This run uses the ASAP7 PDK with modified .lib files. The gates' delay, capacitance and power values were changed, so the results differ from those of the original ASAP7. The other PDK files (.lef, .gds, wire RC) are unchanged.

$ cat config.mk
export PLATFORM = asap7
export DESIGN_NAME = beep_arbiter
export DESIGN_NICKNAME = d
export VERILOG_FILES = /design/src/rtl/beep_arbiter.sv
export SDC_FILE = /design/constraint.sdc
export NUM_CORES = 1
export LEC_CHECK = 0
export ABC_AREA = 0
export BUFFER_PORTS_ARGS = -buffer_cell BUFx2_ASAP7_75t_R
export CORE_ASPECT_RATIO = 0.7
export CORE_MARGIN = 0.75
export CORE_UTILIZATION = 45
export CORNER = TC
export DETAILED_ROUTE_END_ITERATION = 8
export SLEW_MARGIN = 10
export SYNTH_ARGS = -nofsm -noshare
export SYNTH_HDL_FRONTEND = slang
export SYNTH_SLANG_ARGS = --single-unit
export TC_NLDM_LIB_FILES = /design/modified/asap7sc7p5t_AO_RVT_TT_nldm_211120.lib /design/modified/asap7sc7p5t_INVBUF_RVT_TT_nldm_220122.lib /design/modified/asap7sc7p5t_OA_RVT_TT_nldm_211120.lib /design/modified/asap7sc7p5t_SIMPLE_RVT_TT_nldm_211120.lib /design/modified/asap7sc7p5t_SEQ_RVT_TT_nldm_220123.lib
$ cat constraint.sdc
# times in ps, capacitances in fF
create_clock -name clk -period 1030 [get_ports clk]
set_clock_uncertainty 20 [all_clocks]
set_input_delay 0 -clock clk [delete_from_list [all_inputs] [get_ports clk]]
set_output_delay 0 -clock clk [all_outputs]
set_load 1 [all_outputs]
$ cat src/rtl/beep_arbiter.sv
// beep_arbiter: fixed-priority preemptive buzzer sequencer (alarm > chime > key); ALARM_REPEAT_EN loops the alarm until alarm_ack.
// Latency: req pulse at edge k -> pending at k+1 -> beep_en at k+2; phase lengths are exact multiples of TICK_DIV cycles.
// Backpressure: none; a busy class drops repeat requests, lower classes wait as one pending request each, mute flushes everything.
module beep_arbiter #(
    parameter int TICK_DIV  = 50000,
    parameter int KEY_ON    = 50,
    parameter int CHIME_ON  = 100,
    parameter int CHIME_OFF = 100,
    parameter int ALARM_ON  = 300,
    parameter int ALARM_OFF = 200,
    parameter int ALARM_N   = 5
) (
    input  logic       clk,
    input  logic       rst_n,
    input  logic       req_key,
    input  logic       req_chime,
    input  logic       req_alarm,
    input  logic       alarm_ack,
    input  logic       mute,
    input  logic       voice_1k,
    output logic       beep,
    output logic       busy,
    output logic [1:0] active,
    output logic       done
);

    typedef enum logic [1:0] {IDLE, ON, OFF} state_t;

    localparam logic [1:0]  CLS_NONE  = 2'd0;
    localparam logic [1:0]  CLS_KEY   = 2'd1;
    localparam logic [1:0]  CLS_CHIME = 2'd2;
    localparam logic [1:0]  CLS_ALARM = 2'd3;
    localparam logic [15:0] PRESC_MAX = 16'(TICK_DIV - 1);

    state_t      state;
    logic [2:0]  pending;
    logic        beep_en;
    logic [15:0] presc;
    logic [9:0]  ms_cnt;
    logic [2:0]  bcnt;

    logic [1:0]  pend_top;
    logic        take;
    logic [2:0]  grant_mask;
    logic        phase_end;
    logic        last_beep;
    logic [2:0]  next_bcnt;
    logic        rpt_cls;
    logic        ack_stop;

    function automatic logic [9:0] on_ms(input logic [1:0] c);
        case (c)
            CLS_KEY:   on_ms = 10'(KEY_ON);
            CLS_CHIME: on_ms = 10'(CHIME_ON);
            CLS_ALARM: on_ms = 10'(ALARM_ON);
            default:   on_ms = 10'd1;
        endcase
    endfunction

    function automatic logic [9:0] off_ms(input logic [1:0] c);
        case (c)
            CLS_CHIME: off_ms = 10'(CHIME_OFF);
            CLS_ALARM: off_ms = 10'(ALARM_OFF);
            default:   off_ms = 10'd0;
        endcase
    endfunction

    function automatic logic [2:0] n_beeps(input logic [1:0] c);
        case (c)
            CLS_CHIME: n_beeps = 3'd2;
            CLS_ALARM: n_beeps = 3'(ALARM_N);
            default:   n_beeps = 3'd1;
        endcase
    endfunction

    function automatic logic [2:0] cls_mask(input logic [1:0] c);
        case (c)
            CLS_KEY:   cls_mask = 3'b001;
            CLS_CHIME: cls_mask = 3'b010;
            CLS_ALARM: cls_mask = 3'b100;
            default:   cls_mask = 3'b000;
        endcase
    endfunction

`ifdef ALARM_REPEAT_EN
    assign rpt_cls  = (active == CLS_ALARM);
    assign ack_stop = alarm_ack && (active == CLS_ALARM) && (state != IDLE);
`else
    wire unused_alarm_ack = alarm_ack;
    assign rpt_cls  = 1'b0;
    assign ack_stop = 1'b0;
`endif

    always_comb begin
        pend_top = CLS_NONE;
        if (pending[2])      pend_top = CLS_ALARM;
        else if (pending[1]) pend_top = CLS_CHIME;
        else if (pending[0]) pend_top = CLS_KEY;
        // Idle grant and preemption share one path: the new class always enters ON directly.
        take       = (pending != 3'b000) && ((state == IDLE) || (pend_top > active));
        grant_mask = take ? cls_mask(pend_top) : 3'b000;
        phase_end  = (presc == 16'd0) && (ms_cnt == 10'd0);
        last_beep  = (bcnt == 3'd1);
        next_bcnt  = last_beep ? 3'(ALARM_N) : bcnt - 3'd1;
    end

    assign beep = beep_en & voice_1k;
    assign busy = (state != IDLE);

    always_ff @(posedge clk or negedge rst_n) begin
        if (!rst_n) begin
            state   <= IDLE;
            pending <= 3'b000;
            beep_en <= 1'b0;
            active  <= CLS_NONE;
            done    <= 1'b0;
            presc   <= 16'd0;
            ms_cnt  <= 10'd0;
            bcnt    <= 3'd0;
        end else if (mute) begin
            state   <= IDLE;
            pending <= 3'b000;
            beep_en <= 1'b0;
            active  <= CLS_NONE;
            done    <= 1'b0;
            presc   <= 16'd0;
            ms_cnt  <= 10'd0;
            bcnt    <= 3'd0;
        end else begin
            done    <= 1'b0;
            pending <= (pending | ({req_alarm, req_chime, req_key} & ~cls_mask(active))) & ~grant_mask;
            if (take) begin
                state   <= ON;
                beep_en <= 1'b1;
                active  <= pend_top;
                presc   <= PRESC_MAX;
                ms_cnt  <= on_ms(pend_top) - 10'd1;
                bcnt    <= n_beeps(pend_top);
            end else if (ack_stop) begin
                state   <= IDLE;
                beep_en <= 1'b0;
                active  <= CLS_NONE;
                done    <= 1'b1;
            end else if (state != IDLE) begin
                if (!phase_end) begin
                    if (presc == 16'd0) begin
                        presc  <= PRESC_MAX;
                        ms_cnt <= ms_cnt - 10'd1;
                    end else begin
                        presc <= presc - 16'd1;
                    end
                end else if (state == OFF || (off_ms(active) == 10'd0 && (!last_beep || rpt_cls))) begin
                    // End of a gap, or a zero-length gap: straight into the next beep.
                    state   <= ON;
                    beep_en <= 1'b1;
                    presc   <= PRESC_MAX;
                    ms_cnt  <= on_ms(active) - 10'd1;
                    bcnt    <= next_bcnt;
                end else if (last_beep && !rpt_cls) begin
                    state   <= IDLE;
                    beep_en <= 1'b0;
                    active  <= CLS_NONE;
                    done    <= 1'b1;
                end else begin
                    state   <= OFF;
                    beep_en <= 1'b0;
                    presc   <= PRESC_MAX;
                    ms_cnt  <= off_ms(active) - 10'd1;
                end
            end
        end
    end

endmodule
$ cat asap7_excerpts/config.mk
# Some lines of asap7/config.mk
# The design's config.mk overrides what is set with ?=.
export DONT_USE_CELLS          = *x1p*_ASAP7* *xp*_ASAP7*
export DONT_USE_CELLS          += SDF* ICG*
export PLACE_DENSITY ?= 0.60
export MIN_ROUTING_LAYER       ?= M2
export MIN_CLK_ROUTING_LAYER   ?= M4
export MAX_ROUTING_LAYER       ?= M7
$ cat asap7_excerpts/tech.lef
# Some lines of asap7/lef/asap7_tech_1x_201209.lef
LAYER M1
  TYPE ROUTING ;
  DIRECTION VERTICAL ;
  PITCH 0.036 ;
  WIDTH 0.018 ;
END M1
LAYER M2
  TYPE ROUTING ;
  DIRECTION HORIZONTAL ;
  WIDTH 0.018 ;
  PITCH 0.045 0.036 ;
END M2
LAYER M3
  TYPE ROUTING ;
  DIRECTION VERTICAL ;
  PITCH 0.036 ;
  WIDTH 0.018 ;
END M3
LAYER M4
  TYPE ROUTING ;
  DIRECTION HORIZONTAL ;
  PITCH 0.048 ;
  WIDTH 0.024 ;
END M4
LAYER M5
  TYPE ROUTING ;
  DIRECTION VERTICAL ;
  PITCH 0.048 ;
  WIDTH 0.024 ;
END M5
LAYER M6
  TYPE ROUTING ;
  DIRECTION HORIZONTAL ;
  PITCH 0.064 ;
  WIDTH 0.032 ;
END M6
LAYER M7
  TYPE ROUTING ;
  DIRECTION VERTICAL ;
  PITCH 0.064 ;
  WIDTH 0.032 ;
  TYPE ROUTING ;
  DIRECTION VERTICAL ;
END M7
# Some lines of asap7/lef/asap7sc7p5t_28_R_1x_220121a.lef
SITE asap7sc7p5t
  CLASS CORE ;
  SIZE 0.054 BY 0.270 ;
END asap7sc7p5t
$ cat asap7_excerpts/setRC.tcl
# Some lines of asap7/setRC.tcl
# kohm/um and fF/um, for estimates until the routed wires are extracted.
set_layer_rc -layer M2 -resistance 4.62311E-02 -capacitance 1.84542E-01
set_layer_rc -layer M3 -resistance 3.63251E-02 -capacitance 1.53955E-01
set_layer_rc -layer M4 -resistance 2.03083E-02 -capacitance 1.89434E-01
set_layer_rc -layer M5 -resistance 1.93005E-02 -capacitance 1.71593E-01
set_layer_rc -layer M6 -resistance 1.18619E-02 -capacitance 1.76146E-01
set_layer_rc -layer M7 -resistance 1.25311E-02 -capacitance 1.47030E-01
set_wire_rc -signal -resistance 3.23151E-02 -capacitance 1.73323E-01
set_wire_rc -clock -resistance 5.13971E-02 -capacitance 1.44549E-01
$ cat asap7_excerpts/modified/cells.lib
/* modified .lib: these are not the original PDK's values */
/* Excerpt of the modified library that the flow read. Cells: for some kinds of gate, the type with
   the most total area after synthesis of run 1. Some cells of the worst setup path after layout of
   run 1 are included. Some of that path's arcs have their delay table, with only the index points
   near the path's slews and loads. Of an arc's conditions, only those that set its delay on the
   path are kept. Further tables are examples, with their first few index points only. All files
   have the units and conditions of the first. Everything else is left out. */
/* /design/modified/asap7sc7p5t_AO_RVT_TT_nldm_211120.lib (modified) */
library (asap7sc7p5t_AO_RVT_TT_nldm_211120) {
  delay_model : table_lookup;
  capacitive_load_unit (1,ff);
  leakage_power_unit : "1pW";
  time_unit : "1ps";
  voltage_unit : "1V";
  nom_voltage : 0.7;
  lu_table_template (delay_template_7x7_x1) {
    variable_1 : input_net_transition;
    variable_2 : total_output_net_capacitance;
  }
  cell (AO21x1_ASAP7_75t_R) {
    area : 0.08748;
    leakage_power () {
      value : 122.546;
    }
    pin (Y) {
      direction : output;
      function : "(A1 * A2) + (B)";
      timing () {
        related_pin : "A1";
        timing_sense : positive_unate;
        timing_type : combinational;
        cell_rise (delay_template_7x7_x1) {
          index_1 ("40, 80, 160, 320");
          index_2 ("1.44, 2.88, 5.76");
          values ( \
            "25.5063, 31.3731, 42.5244", \
            "29.8869, 35.8449, 47.0319", \
            "35.9961, 42.0352, 53.2359", \
            "43.4072, 49.7514, 61.1585" \
          );
        }
      }
    }
    pin (A1) {
      direction : input;
      capacitance : 0.500422;
    }
    pin (A2) {
      direction : input;
      capacitance : 0.513018;
    }
    pin (B) {
      direction : input;
      capacitance : 0.513663;
    }
  }
}
/* /design/modified/asap7sc7p5t_INVBUF_RVT_TT_nldm_220122.lib (modified) */
library (asap7sc7p5t_INVBUF_RVT_TT_nldm_211120) {
  lu_table_template (delay_template_7x7_x1) {
    variable_1 : input_net_transition;
    variable_2 : total_output_net_capacitance;
  }
  cell (BUFx2_ASAP7_75t_R) {
    area : 0.0729;
    pin (Y) {
      direction : output;
      function : "A";
      timing () {
        related_pin : "A";
        timing_sense : positive_unate;
        timing_type : combinational;
        cell_fall (delay_template_7x7_x1) {
          index_1 ("5, 10, 20");
          index_2 ("1.44, 2.88");
          values ( \
            "24.9332, 29.0489", \
            "27.2083, 31.3533", \
            "32.1763, 36.2058" \
          );
        }
      }
    }
    pin (A) {
      direction : input;
      capacitance : 0.721277;
    }
  }
  cell (BUFx6f_ASAP7_75t_R) {
    area : 0.1458;
    leakage_power () {
      value : 241.47;
    }
    pin (Y) {
      direction : output;
      function : "A";
    }
    pin (A) {
      direction : input;
      capacitance : 1.62387;
    }
  }
  cell (INVx1_ASAP7_75t_R) {
    area : 0.04374;
    leakage_power () {
      value : 41.4386;
    }
    pin (Y) {
      direction : output;
      function : "!A";
      timing () {
        related_pin : "A";
        timing_sense : negative_unate;
        timing_type : combinational;
        cell_fall (delay_template_7x7_x1) {
          index_1 ("80, 160");
          index_2 ("0.72, 1.44, 2.88");
          values ( \
            "22.9119, 31.3076, 43.8195", \
            "29.7244, 41.2353, 58.5625" \
          );
        }
      }
    }
    pin (A) {
      direction : input;
      capacitance : 0.799707;
    }
  }
}
/* /design/modified/asap7sc7p5t_OA_RVT_TT_nldm_211120.lib (modified) */
library (asap7sc7p5t_OA_RVT_TT_nldm_211120) {
  lu_table_template (delay_template_7x7_x1) {
    variable_1 : input_net_transition;
    variable_2 : total_output_net_capacitance;
  }
  power_lut_template (power_template_7x7_x1) {
    variable_1 : input_transition_time;
    variable_2 : total_output_net_capacitance;
  }
  cell (OA21x2_ASAP7_75t_R) {
    area : 0.10206;
    leakage_power () {
      value : 140.479;
    }
    pin (Y) {
      direction : output;
      function : "(A1 * B) + (A2 * B)";
      internal_power () {
        related_pin : "B";
        when : "(!A1 * A2)";
        rise_power (power_template_7x7_x1) {
          index_1 ("5, 10");
          index_2 ("1.44, 2.88, 5.76");
          values ( \
            "0.248866, 0.260893, 0.273094", \
            "0.243561, 0.255225, 0.267738" \
          );
        }
      }
    }
    pin (A1) {
      direction : input;
      capacitance : 0.521403;
    }
    pin (A2) {
      direction : input;
      capacitance : 0.549798;
    }
    pin (B) {
      direction : input;
      capacitance : 0.538295;
    }
  }
  cell (OAI21x1_ASAP7_75t_R) {
    area : 0.11664;
    pin (Y) {
      direction : output;
      function : "(!A1 * !A2) + (!B)";
      timing () {
        related_pin : "B";
        timing_sense : negative_unate;
        timing_type : combinational;
        when : "(!A1 * A2)";
        cell_rise (delay_template_7x7_x1) {
          index_1 ("5, 10, 20");
          index_2 ("0.72, 1.44");
          values ( \
            "6.11904, 7.67691", \
            "7.90663, 9.59438", \
            "10.4628, 12.7676" \
          );
        }
      }
    }
    pin (A1) {
      direction : input;
      capacitance : 1.04566;
    }
    pin (A2) {
      direction : input;
      capacitance : 0.895347;
    }
    pin (B) {
      direction : input;
      capacitance : 1.17565;
    }
  }
}
/* /design/modified/asap7sc7p5t_SIMPLE_RVT_TT_nldm_211120.lib (modified) */
library (asap7sc7p5t_SIMPLE_RVT_TT_nldm_211120) {
  lu_table_template (delay_template_7x7_x1) {
    variable_1 : input_net_transition;
    variable_2 : total_output_net_capacitance;
  }
  power_lut_template (power_template_7x7_x1) {
    variable_1 : input_transition_time;
    variable_2 : total_output_net_capacitance;
  }
  cell (AND4x1_ASAP7_75t_R) {
    area : 0.10206;
    leakage_power () {
      value : 58.0405;
    }
    pin (Y) {
      direction : output;
      function : "(A * B * C * D)";
      timing () {
        related_pin : "A";
        timing_sense : positive_unate;
        timing_type : combinational;
        cell_rise (delay_template_7x7_x1) {
          index_1 ("5, 10");
          index_2 ("0.72, 1.44, 2.88");
          values ( \
            "30.907, 35.7479, 43.9399", \
            "32.2316, 37.114, 45.2457" \
          );
        }
      }
    }
    pin (A) {
      direction : input;
      capacitance : 0.630297;
    }
    pin (B) {
      direction : input;
      capacitance : 0.585672;
    }
    pin (C) {
      direction : input;
      capacitance : 0.582262;
    }
    pin (D) {
      direction : input;
      capacitance : 0.601846;
    }
  }
  cell (NAND2x1_ASAP7_75t_R) {
    area : 0.08748;
    leakage_power () {
      value : 62.9525;
    }
    pin (Y) {
      direction : output;
      function : "(!A) + (!B)";
      timing () {
        related_pin : "A";
        timing_sense : negative_unate;
        timing_type : combinational;
        cell_rise (delay_template_7x7_x1) {
          index_1 ("5, 10");
          index_2 ("0.72, 1.44");
          values ( \
            "8.82053, 11.3401", \
            "10.2786, 12.8809" \
          );
        }
      }
    }
    pin (A) {
      direction : input;
      capacitance : 1.13871;
    }
    pin (B) {
      direction : input;
      capacitance : 1.13888;
    }
  }
  cell (NOR2x1_ASAP7_75t_R) {
    area : 0.08748;
    leakage_power () {
      value : 95.1928;
    }
    pin (Y) {
      direction : output;
      function : "(!A * !B)";
      timing () {
        related_pin : "A";
        timing_sense : negative_unate;
        timing_type : combinational;
        cell_rise (delay_template_7x7_x1) {
          index_1 ("5, 10, 20");
          index_2 ("0.72, 1.44, 2.88");
          values ( \
            "9.59102, 12.4904, 18.2021", \
            "11.1448, 14.0671, 19.8085", \
            "13.6119, 16.8636, 22.6358" \
          );
        }
      }
    }
    pin (A) {
      direction : input;
      capacitance : 1.08147;
    }
    pin (B) {
      direction : input;
      capacitance : 1.09855;
    }
  }
  cell (OR2x2_ASAP7_75t_R) {
    area : 0.08748;
    leakage_power () {
      value : 148.684;
    }
    pin (Y) {
      direction : output;
      function : "(A) + (B)";
    }
    pin (A) {
      direction : input;
      capacitance : 0.562456;
    }
    pin (B) {
      direction : input;
      capacitance : 0.578048;
    }
  }
  cell (OR3x1_ASAP7_75t_R) {
    area : 0.08748;
    pin (Y) {
      direction : output;
      function : "(A) + (B) + (C)";
      timing () {
        related_pin : "B";
        timing_sense : positive_unate;
        timing_type : combinational;
        cell_fall (delay_template_7x7_x1) {
          index_1 ("20, 40, 80");
          index_2 ("0.72, 1.44, 2.88");
          values ( \
            "33.1337, 36.9719, 43.3217", \
            "37.9276, 41.8126, 48.2145", \
            "45.1445, 49.2277, 55.8546" \
          );
        }
      }
    }
    pin (A) {
      direction : input;
      capacitance : 0.656575;
    }
    pin (B) {
      direction : input;
      capacitance : 0.613899;
    }
    pin (C) {
      direction : input;
      capacitance : 0.614216;
    }
  }
  cell (TIEHIx1_ASAP7_75t_R) {
    area : 0.04374;
    leakage_power () {
      value : 0.745308;
    }
    pin (H) {
      direction : output;
      function : "1";
    }
  }
  cell (XNOR2x2_ASAP7_75t_R) {
    area : 0.16038;
    leakage_power () {
      value : 203.422;
    }
    pin (Y) {
      direction : output;
      function : "(A * B) + (!A * !B)";
      timing () {
        related_pin : "A";
        timing_sense : positive_unate;
        timing_type : combinational;
        when : "B";
        cell_rise (delay_template_7x7_x1) {
          index_1 ("5, 10");
          index_2 ("1.44, 2.88, 5.76");
          values ( \
            "18.769, 21.9366, 27.3763", \
            "19.7586, 22.9258, 28.3665" \
          );
        }
      }
      internal_power () {
        related_pin : "B";
        when : "!A";
        rise_power (power_template_7x7_x1) {
          index_1 ("5, 10, 20");
          index_2 ("1.44, 2.88");
          values ( \
            "0.597423, 0.606985", \
            "0.592593, 0.601759", \
            "0.58548, 0.594646" \
          );
        }
      }
    }
    pin (A) {
      direction : input;
      capacitance : 0.943475;
    }
    pin (B) {
      direction : input;
      capacitance : 0.912138;
    }
  }
}
/* /design/modified/asap7sc7p5t_SEQ_RVT_TT_nldm_220123.lib (modified) */
library (asap7sc7p5t_SEQ_RVT_TT_nldm_220123) {
  lu_table_template (delay_template_7x7) {
    variable_1 : input_net_transition;
    variable_2 : total_output_net_capacitance;
  }
  power_lut_template (passive_power_template_7x1) {
    variable_1 : input_transition_time;
  }
  cell (DFFASRHQNx1_ASAP7_75t_R) {
    area : 0.37908;
    leakage_power () {
      value : 337.609;
    }
    pin (QN) {
      direction : output;
      function : "IQN";
      timing () {
        related_pin : "CLK";
        timing_sense : non_unate;
        timing_type : rising_edge;
        cell_rise (delay_template_7x7) {
          index_1 ("20, 40");
          index_2 ("5.76, 11.52");
          values ( \
            "106.93, 137.79", \
            "114.014, 144.844" \
          );
        }
      }
    }
    pin (CLK) {
      direction : input;
      capacitance : 0.592511;
      internal_power () {
        when : "(!D * !RESETN * !SETN * !QN)";
        rise_power (passive_power_template_7x1) {
          index_1 ("5, 10, 20");
          values ( \
            "0.349788, 0.345981, 0.339589" \
          );
        }
      }
    }
    pin (D) {
      direction : input;
      capacitance : 0.718949;
    }
    pin (RESETN) {
      direction : input;
      capacitance : 0.946931;
    }
    pin (SETN) {
      direction : input;
      capacitance : 1.3817;
    }
    ff (IQN,IQNN) {
      clear : "!SETN";
      clocked_on : "CLK";
      next_state : "!D";
      preset : "!RESETN";
    }
  }
}
Results with the modified .lib:
# Use of the excerpt's cells after synthesis of run 1
# synth_cell_usage
cell_type	n	total_area_um2
DFFASRHQNx1	37	14.026
XNOR2x2	15	2.406
OA21x2	21	2.143
AND4x1	15	1.531
AO21x1	17	1.487
NOR2x1	13	1.137
BUFx6f	6	0.875
NAND2x1	10	0.875
OAI21x1	7	0.816
INVx1	16	0.700
BUFx2	7	0.510
OR2x2	5	0.437
OR3x1	3	0.262
TIEHIx1	1	0.044
other types (29)	90	10.600
all cells	263	37.850

# Slew, load and delay along the final worst setup path of run 1
# Extracted parasitics: loads include the wires, and delays are computed at the effective capacitance, not at the whole load.
# layout_path_start
kind	register to register
launch_clock_arrival_ps	83.4
# layout_arcs
cell_type	pins	edge_in_out	input_wire_delay_ps	in_slew_ps	load_fF	cell_delay_ps
DFFASRHQNx1	CLK to QN	rise to rise	0.0	36.3	11.06	140.0
INVx1	A to Y	rise to fall	2.4	142.6	2.54	51.4
OA21x2	B to Y	fall to fall	0.1	61.9	1.71	34.9
OAI21x1	A1 to Y	fall to rise	0.1	15.3	7.93	42.5
AO21x1	A1 to Y	rise to rise	2.2	82.8	3.45	38.0
AO21x2	B to Y	rise to rise	0.2	34.7	15.15	45.8
INVx2	A to Y	rise to fall	8.8	78.8	9.52	53.7
OR3x1	B to Y	fall to fall	0.7	70.7	0.88	44.3
BUFx2	A to Y	fall to fall	0.1	15.2	1.32	29.4
OAI21x1	B to Y	fall to rise	0.1	12.5	0.83	8.8
# layout_capture
arrival_time_ps	586.9
required_ps	1074.4
path_slack_ps	487.5

Results with the modified .lib:
==> results of run 1 <==
==> power by group through the flow <==
stage / clock, mW / combinational [mW] / sequential [mW]
finish: 0.0361 / 0.110 / 0.0768
floorplan: 0 / 0.108 / 0.0725
global route: 0.0379 / 0.115 / 0.0778
global placement: 0 / 0.106 / 0.0784
CTS: 0.0365 / 0.109 / 0.0768
detailed placement: 0 / 0.106 / 0.0785
==> registers in the layout (all words and copies together), names as in the netlist <==
signal,cells
presc,16
ms_cnt,10
bcnt,3
pending,3
active,2
state,2
done,1
==> worst max-delay path, delay by kind of cell, from the launching register on <==
family | cells | cell delay [ps]
AOI/OAI and AO/OA | 5 | 170
and+or+nand+nor | 1 | 44
DFF | 1 | 140
buffers and inverters | 3 | 134
==> cell usage in the layout, fill, tap and decap left out, types with 2 or more instances in the layout <==
cell type / count
AO22x1_ASAP7_75t_R: 2
AND4x1_ASAP7_75t_R: 15
NAND2x1_ASAP7_75t_R: 10
TIEHIx1_ASAP7_75t_R: 37
AO22x2_ASAP7_75t_R: 2
AO221x2_ASAP7_75t_R: 2
AO211x2_ASAP7_75t_R: 2
AOI21x1_ASAP7_75t_R: 10
NAND3x1_ASAP7_75t_R: 3
INVx1_ASAP7_75t_R: 16
OAI21x1_ASAP7_75t_R: 7
OR2x2_ASAP7_75t_R: 5
AND5x1_ASAP7_75t_R: 4
OA211x2_ASAP7_75t_R: 5
NOR2x1_ASAP7_75t_R: 13
OA21x2_ASAP7_75t_R: 21
OAI22x1_ASAP7_75t_R: 2
BUFx8_ASAP7_75t_R: 2
OR2x4_ASAP7_75t_R: 2
BUFx4_ASAP7_75t_R: 5
OR4x1_ASAP7_75t_R: 2
DFFASRHQNx1_ASAP7_75t_R: 37
AND2x2_ASAP7_75t_R: 17
BUFx2_ASAP7_75t_R: 28
AND3x1_ASAP7_75t_R: 17
AO21x1_ASAP7_75t_R: 17
XNOR2x2_ASAP7_75t_R: 15
AOI221x1_ASAP7_75t_R: 2
OR3x1_ASAP7_75t_R: 3
OR5x1_ASAP7_75t_R: 3
==> kinds of logic (layout without fill, tap and decap cells) <==
| family | Yosys count | count (layout) | synth area share [%] |
|---|---|---|---|
| simple gates | 99 | 99 | 25.5 |
| compound gates | 77 | 77 | 24.0 |
| flops | 37 | 37 | 37.1 |
| buf+inv | 33 | 56 | 6.51 |
| xor+xnor | 16 | 16 | 6.78 |
| other cells | 1 | 37 | 0.116 |
==> per-layer routing <==
metal / vias up / track usage, %
M1: 1018 / -
M2: 1620 / 23.2
M3: 142 / 14.6
M4: 17 / 2.25
M5: 0 / 1.84
M6: 0 / 0
M7: - / 0
==> final cells by class <==
type	instances	share of cell area, %
clock buffers	6	1.61
clock inverters	2	0.376
inverters	18	2.12
multi-input cells	192	50.0
flip-flops and latches	37	32.9
well taps	56	3.83
tie cells	37	3.79
repair buffers	30	5.40
==> per-stage QoR <==
stage               std cells  utilization, %  setup WS, ps  instance area, um^2
CTS                       378            51.7           497                 42.6
global route              378            51.7           474                 42.6
floorplan                 299               -           574                 39.4
global placement          352            49.0           514                 40.4
finish                    378            51.7           487                 42.6
detailed placement        352            49.0           512                 40.4
==> worst min path at each step <==
| stage | endpoint | cells after the start | slack, ps | start |
|---|---|---|---|---|
| floorplan | active[0] | 0 | -47 | rst_n |
| global placement | pending[1] | 3 | 27 | req_chime |
| detailed placement | pending[1] | 3 | 27 | req_chime |
| CTS | bcnt[1] | 6 | 9 | mute |
| global route | pending[0] | 6 | 8 | req_key |
| finish | bcnt[1] | 6 | 9 | mute |
==> metrics.txt, run 1 <==
# TYPE chip_impl_metric gauge
chip_impl_metric{name="routed-wl-m4",unit="um"} 64
chip_impl_metric{name="grt_overflow_total",unit=""} 0
chip_impl_metric{name="design.final.nets",unit=""} 329
chip_impl_metric{name="num_antenna_cells",unit=""} 0
chip_impl_metric{name="setup-tns-final",unit="ps"} 0
chip_impl_info{name="tritoncts",value="built"} 1
chip_impl_metric{name="cap_viol_max_count",unit=""} 0
chip_impl_metric{name="port-buffer-count",unit=""} 11
chip_impl_info{name="timing.hold.worst.class",value="input port to register"} 1
chip_impl_metric{name="gp_routability_congestion",unit=""} 0.574
chip_impl_metric{name="cp_data_required_time",unit="ps"} 1074
chip_impl_metric{name="report.power.total",unit="mW"} 0.223
chip_impl_metric{name="synthesis.area_per_instance",unit="um^2"} 0.144
chip_impl_metric{name="p_comb_share",unit="%"} 49.3
chip_impl_metric{name="reg2reg_depth",unit=""} 9
chip_impl_info{name="cpMaxStageDelayCell",value="DFFASRHQNx1_ASAP7_75t_R"} 1
chip_impl_metric{name="drive_gt1_share",unit="%"} 37.3
chip_impl_info{name="synth.top_cells.by_area",value="DFFASRHQNx1_ASAP7_75t_R 37%, XNOR2x2_ASAP7_75t_R 6.4%, OA21x2_ASAP7_75t_R 5.7%, AND4x1_ASAP7_75t_R 4.0%, AND2x2_ASAP7_75t_R 3.9%"} 1
chip_impl_metric{name="async_reset_ff_share",unit="%"} 100
chip_impl_metric{name="power-per-cell-area",unit="mW/mm^2"} 5220
chip_impl_info{name="worst_path_class_setup",value="register to register"} 1
chip_impl_metric{name="vdd_drop_max",unit="mV"} 1.83
chip_impl_metric{name="row_count",unit=""} 28
chip_impl_info{name="critical_path_launch_point_type",value="register"} 1
chip_impl_metric{name="ctsHtreeMaxLevel",unit=""} 2
chip_impl_metric{name="synth_top_cell_area_share",unit="%"} 37.1
chip_impl_info{name="synth_area_leader_cell",value="DFFASRHQNx1_ASAP7_75t_R"} 1
chip_impl_metric{name="die_width",unit="um"} 12.5
chip_impl_metric{name="post_synth_inst_count",unit=""} 263
chip_impl_metric{name="initial_cell_density_of_the_core",unit="%"} 45.9
chip_impl_info{name="synth_top_flop_cell",value="DFFASRHQNx1_ASAP7_75t_R"} 1
chip_impl_metric{name="core_area",unit="um^2"} 82.5
chip_impl_metric{name="worst_skew_pair.late_latency",unit="ps"} 85
chip_impl_metric{name="crit_path_max_incr_delay",unit="ps"} 140
chip_impl_metric{name="design.die.area",unit="um^2"} 114
chip_impl_metric{name="ctsLongestPathBuffers",unit=""} 2
chip_impl_metric{name="slew-limit-headroom",unit="%"} 26.9
chip_impl_info{name="synthTopCellsByCount",value="37 x DFFASRHQNx1_ASAP7_75t_R, 21 x OA21x2_ASAP7_75t_R, 17 x AND2x2_ASAP7_75t_R, 17 x AND3x1_ASAP7_75t_R, 17 x AO21x1_ASAP7_75t_R"} 1
chip_impl_metric{name="multiInputGateArea",unit="um^2"} 21.3
chip_impl_info{name="reg2reg_to",value="ms_cnt[1]"} 1
chip_impl_metric{name="m3WireLength",unit="um"} 332
chip_impl_metric{name="yosys.cell_types.count",unit=""} 43
chip_impl_metric{name="cts.repair_timing.setup_buffer_count",unit=""} 0
chip_impl_info{name="post-synth-top-count-cell",value="DFFASRHQNx1_ASAP7_75t_R"} 1
chip_impl_metric{name="pin_count",unit=""} 13
chip_impl_metric{name="crit_path_max_fanout",unit=""} 14
chip_impl_info{name="endpoint",value="ms_cnt[1]"} 1
chip_impl_metric{name="total_switching_power",unit="mW"} 0.0874
chip_impl_info{name="timing.critical_path.cells",value="INVx1 -> OA21x2 -> OAI21x1 -> AO21x1 -> AO21x2 -> INVx2 -> OR3x1 -> BUFx2 -> OAI21x1"} 1
chip_impl_metric{name="final.fill_count",unit=""} 444
chip_impl_metric{name="internal-power",unit="mW"} 0.135
chip_impl_metric{name="numCtsBuffers",unit=""} 5
chip_impl_metric{name="grt_max_degree",unit=""} 38
chip_impl_metric{name="floorplan.die.height",unit="um"} 9.17
chip_impl_metric{name="switching_part_of_the_total",unit="%"} 39.3
chip_impl_metric{name="fin_worst_hold_slack",unit="ps"} 9.39
chip_impl_info{name="critical_path.reg2reg.startpoint",value="active[1]"} 1
chip_impl_metric{name="clkTransAtPathRegs",unit="ps"} 38
chip_impl_metric{name="share_clk_of_total_power",unit="%"} 16.2
chip_impl_info{name="startpoint",value="active[1]"} 1
chip_impl_metric{name="yosys_warnings",unit=""} 1
chip_impl_metric{name="synth-seq-area-share",unit="%"} 37.1
chip_impl_metric{name="finalWorstPathRequiredPeriod",unit="ps"} 543
chip_impl_metric{name="cts_hold_repair.buffers",unit=""} 18
chip_impl_info{name="run_status",value="finished clean"} 1
chip_impl_metric{name="detail_route.vias_per_cell",unit=""} 7.40
chip_impl_metric{name="residual_antenna_violating_net_count_after_detailed_routing",unit=""} 0
chip_impl_metric{name="tightestPinTransition",unit="ps"} 234
chip_impl_metric{name="sequentialPowerShare",unit="%"} 34.5
chip_impl_metric{name="register_area",unit="um^2"} 14.0
chip_impl_metric{name="power_leakage",unit="nW"} 24.5
chip_impl_metric{name="grt_util_all_layers",unit="%"} 8.51
chip_impl_metric{name="wire_per_inst",unit="um"} 2.00
chip_impl_info{name="critPathCaptureType",value="register"} 1
chip_impl_metric{name="dr.first_iter.drc_count",unit=""} 70
chip_impl_metric{name="critPathArrivalTime",unit="ps"} 587
chip_impl_metric{name="wl_m2",unit="um"} 348
chip_impl_metric{name="vias",unit=""} 2797
chip_impl_info{name="critical-path-top-cell-by-count",value="OAI21x1_ASAP7_75t_R"} 1
chip_impl_metric{name="synthesis.area",unit="um^2"} 37.9
chip_impl_metric{name="finalSetupViolCount",unit=""} 0
chip_impl_metric{name="number_of_optimization_iterations_in_the_first_detailed_route_pass",unit=""} 3
chip_impl_metric{name="clock-sinks",unit=""} 37
chip_impl_info{name="route.top_layer_used",value="M5"} 1
chip_impl_metric{name="ff2ff_setup_slack",unit="ps"} 487
chip_impl_metric{name="drt_drc_violations_left",unit=""} 0
chip_impl_info{name="clock-root-buffer",value="BUFx4_ASAP7_75t_R"} 1
chip_impl_metric{name="routed_wirelength",unit="um"} 756
chip_impl_metric{name="maxClockFrequency",unit="MHz"} 1840
chip_impl_metric{name="wire_length_of_the_first_global_routing_pass",unit="um"} 1230
chip_impl_metric{name="first_global_vias",unit=""} 2461
chip_impl_metric{name="ys_seq_elements",unit=""} 37
chip_impl_metric{name="dp.final_hpwl",unit="um"} 522
chip_impl_metric{name="report.final.hold_viol_count",unit=""} 0
chip_impl_metric{name="drv_slew",unit=""} 0
chip_impl_metric{name="area_delta_synth_final",unit="%"} 12.7
chip_impl_info{name="grt_setup_unrepaired",value="false"} 1
chip_impl_metric{name="min_period_over_period",unit="%"} 52.7
Power figures use the tool's default switching activity.
==> run 2, diff against run 1 <==
==> constraint.sdc (replaced) <==
# times in ps, capacitances in fF
create_clock -name clk -period 560 [get_ports clk]
set_clock_uncertainty 20 [all_clocks]
set_input_delay 0 -clock clk [delete_from_list [all_inputs] [get_ports clk]]
set_output_delay 0 -clock clk [all_outputs]
set_load 1 [all_outputs]
Results with the modified .lib:
==> run 2 against run 1 <==
Against the previous run:
- clock power is 76% higher
- sequential cell count stayed put
- critical endpoint unchanged
- critical path depth stayed put
- largest cell class unchanged
==> metrics.txt, run 2 (same netlist as run 1, synthesis figures left out) <==
# TYPE chip_impl_metric gauge
chip_impl_metric{name="min_period_over_period",unit="%"} 90.8
chip_impl_metric{name="grt_util_all_layers",unit="%"} 8.58
chip_impl_metric{name="numCtsBuffers",unit=""} 5
chip_impl_info{name="worst_path_class_setup",value="register to register"} 1
chip_impl_metric{name="design.final.nets",unit=""} 334
chip_impl_metric{name="num_antenna_cells",unit=""} 0
chip_impl_metric{name="design.die.area",unit="um^2"} 114
chip_impl_metric{name="finalSetupViolCount",unit=""} 0
chip_impl_metric{name="cp_data_required_time",unit="ps"} 598
chip_impl_metric{name="port-buffer-count",unit=""} 11
chip_impl_metric{name="finalWorstPathRequiredPeriod",unit="ps"} 509
chip_impl_metric{name="floorplan.die.height",unit="um"} 9.17
chip_impl_metric{name="ctsHtreeMaxLevel",unit=""} 2
chip_impl_metric{name="p_comb_share",unit="%"} 51.1
chip_impl_info{name="min-delay-start",value="mute"} 1
chip_impl_info{name="tritoncts",value="built"} 1
chip_impl_info{name="critical_path.reg2reg.startpoint",value="active[0]"} 1
chip_impl_metric{name="final_area",unit="um^2"} 43.0
chip_impl_metric{name="clkTransAtPathRegs",unit="ps"} 35
chip_impl_metric{name="dp.final_hpwl",unit="um"} 540
chip_impl_metric{name="routed_wirelength",unit="um"} 775
chip_impl_metric{name="clock-sinks",unit=""} 37
chip_impl_metric{name="flip_flop_count_of_the_largest_register_after_layout",unit=""} 16
chip_impl_metric{name="sequentialPowerShare",unit="%"} 33.5
chip_impl_metric{name="grt_max_degree",unit=""} 38
chip_impl_metric{name="report.power.total",unit="mW"} 0.413
chip_impl_info{name="holdPathEnd",value="presc[4]"} 1
chip_impl_metric{name="report.final.hold_viol_count",unit=""} 0
chip_impl_metric{name="detail_route.vias_per_cell",unit=""} 7.26
chip_impl_metric{name="drv_slew",unit=""} 0
chip_impl_metric{name="cap_viol_max_count",unit=""} 0
chip_impl_metric{name="power-per-cell-area",unit="mW/mm^2"} 9610
chip_impl_metric{name="slew-limit-headroom",unit="%"} 28.8
chip_impl_metric{name="crit_path_max_fanout",unit=""} 14
chip_impl_metric{name="m3WireLength",unit="um"} 353
chip_impl_metric{name="residual_antenna_violating_net_count_after_detailed_routing",unit=""} 0
chip_impl_metric{name="cts_hold_repair.buffers",unit=""} 18
chip_impl_metric{name="fin_worst_hold_slack",unit="ps"} 5.07
chip_impl_info{name="most_used_cells_in_the_layout_excluding_fill_and_tap_cells",value="37 x DFFASRHQNx1_ASAP7_75t_R, 37 x TIEHIx1_ASAP7_75t_R, 29 x BUFx2_ASAP7_75t_R"} 1
chip_impl_metric{name="drive_gt1_share",unit="%"} 38.0
chip_impl_metric{name="gp_routability_congestion",unit=""} 0.586
chip_impl_metric{name="first_global_vias",unit=""} 2498
chip_impl_metric{name="pin_count",unit=""} 13
chip_impl_metric{name="tightestPinTransition",unit="ps"} 228
chip_impl_metric{name="drt_drc_violations_left",unit=""} 0
chip_impl_metric{name="die_width",unit="um"} 12.5
chip_impl_metric{name="vdd_drop_max",unit="mV"} 2.96
chip_impl_metric{name="vias",unit=""} 2774
chip_impl_info{name="critical_path_launch_point_type",value="register"} 1
chip_impl_info{name="reg2reg_to",value="ms_cnt[1]"} 1
chip_impl_metric{name="power_leakage",unit="nW"} 24.7
chip_impl_metric{name="switching_part_of_the_total",unit="%"} 38.5
chip_impl_metric{name="ff2ff_setup_slack",unit="ps"} 51
chip_impl_metric{name="row_count",unit=""} 28
chip_impl_info{name="grt_setup_unrepaired",value="false"} 1
chip_impl_metric{name="initial_cell_density_of_the_core",unit="%"} 45.9
chip_impl_metric{name="timing.final.ws_setup",unit="ps"} 51.3
chip_impl_metric{name="wl_m2",unit="um"} 349
chip_impl_metric{name="dr.first_iter.drc_count",unit=""} 69
chip_impl_metric{name="internal-power",unit="mW"} 0.254
chip_impl_metric{name="maxClockFrequency",unit="MHz"} 1970
chip_impl_metric{name="area_delta_synth_final",unit="%"} 13.6
chip_impl_metric{name="cts.repair_timing.setup_buffer_count",unit=""} 0
chip_impl_info{name="run_status",value="finished clean"} 1
chip_impl_metric{name="share_clk_of_total_power",unit="%"} 15.4
chip_impl_metric{name="wire_per_inst",unit="um"} 2.03
chip_impl_metric{name="number_of_optimization_iterations_in_the_first_detailed_route_pass",unit=""} 4
chip_impl_metric{name="core_area",unit="um^2"} 82.5
chip_impl_metric{name="grt_overflow_total",unit=""} 0
chip_impl_info{name="clock-root-buffer",value="BUFx4_ASAP7_75t_R"} 1
chip_impl_metric{name="dp_worst_setup_slack",unit="ps"} 74.3
chip_impl_metric{name="setup-tns-final",unit="ps"} 0
chip_impl_metric{name="routed-wl-m4",unit="um"} 61
chip_impl_info{name="layout_top_registers",value="presc (16), ms_cnt (10)"} 1
chip_impl_info{name="critPathCaptureType",value="register"} 1
chip_impl_metric{name="worst_skew_pair.late_latency",unit="ps"} 82
chip_impl_metric{name="dpl-instance-area",unit="um^2"} 40.8
chip_impl_metric{name="critPathArrivalTime",unit="ps"} 546
chip_impl_metric{name="worstHoldPathCells",unit=""} 6
chip_impl_metric{name="ctsLongestPathBuffers",unit=""} 2
chip_impl_info{name="registers.top_by_ff_count",value="presc"} 1
chip_impl_info{name="timing.hold.worst.class",value="input port to register"} 1
chip_impl_metric{name="total_switching_power",unit="mW"} 0.159
chip_impl_metric{name="wire_length_of_the_first_global_routing_pass",unit="um"} 1240
chip_impl_metric{name="reg2reg_depth",unit=""} 9
run 2: cell types whose count changed in the layout (fill, tap and decap cells not counted), sizes merged:
| cell | previous run | this run |
|---|---|---|
| INV | 20 | 18 |
| BUF | 36 | 42 |
run 2: per-stage QoR:
step                      instances  util [%]
after floorplan                 299         -
after global placement          357      49.5
after detailed placement        357      49.5
after CTS                       382      52.1
after global routing            382      52.1
final                           382      52.1
run 2: power by group through the flow:
stage               logic, mW  clock network (mW)  registers (mW)
floorplan               0.198                   0           0.133
global placement        0.203                   0           0.141
detailed placement      0.204                   0           0.141
CTS                     0.210              0.0639           0.138
global route            0.220              0.0668           0.140
finish                  0.211              0.0636           0.138
run 2: cell type report:
cell class / count / area, um^2
Tie cell: 37 / 1.62
Clock buffer: 7 / 0.758
Inverter: 18 / 0.904
Tap cell: 56 / 1.63
Timing Repair Buffer: 35 / 2.74
Fill cell: 449 / 39.5
Sequential cell: 37 / 14.0
Multi-Input combinational cell: 192 / 21.3
run 2: routing by layer:
metal / global-route usage, % / share of wire [%]
M7: 0 / 0
M4: 2.32 / 7.9
M5: 1.52 / 1.4
M3: 15.3 / 46
M2: 22.8 / 45
M6: 0 / 0
run 2: critical path, stage by stage, from the launching register on:
cell,delay [ps]
DFFASRHQNx1_ASAP7_75t_R,137
INVx8_ASAP7_75t_R,26
OA21x2_ASAP7_75t_R,35
OAI21x1_ASAP7_75t_R,43
AO21x1_ASAP7_75t_R,38
AO21x2_ASAP7_75t_R,49
INVx2_ASAP7_75t_R,52
OR3x1_ASAP7_75t_R,44
BUFx2_ASAP7_75t_R,29
OAI21x1_ASAP7_75t_R,9
run 2: how the worst max path moves through the flow:
stage              start         to  slack (ps)  depth (start not counted)
3_3_place_gp   active[0]  ms_cnt[4]          72                          8
5_1_grt        active[0]  ms_cnt[1]          42                          9
4_1_cts        active[0]  ms_cnt[1]          57                          9
3_5_place_dp   active[1]  ms_cnt[7]          74                          9
6_report       active[0]  ms_cnt[1]          51                          9
2_1_floorplan  active[1]  ms_cnt[7]         104                         10
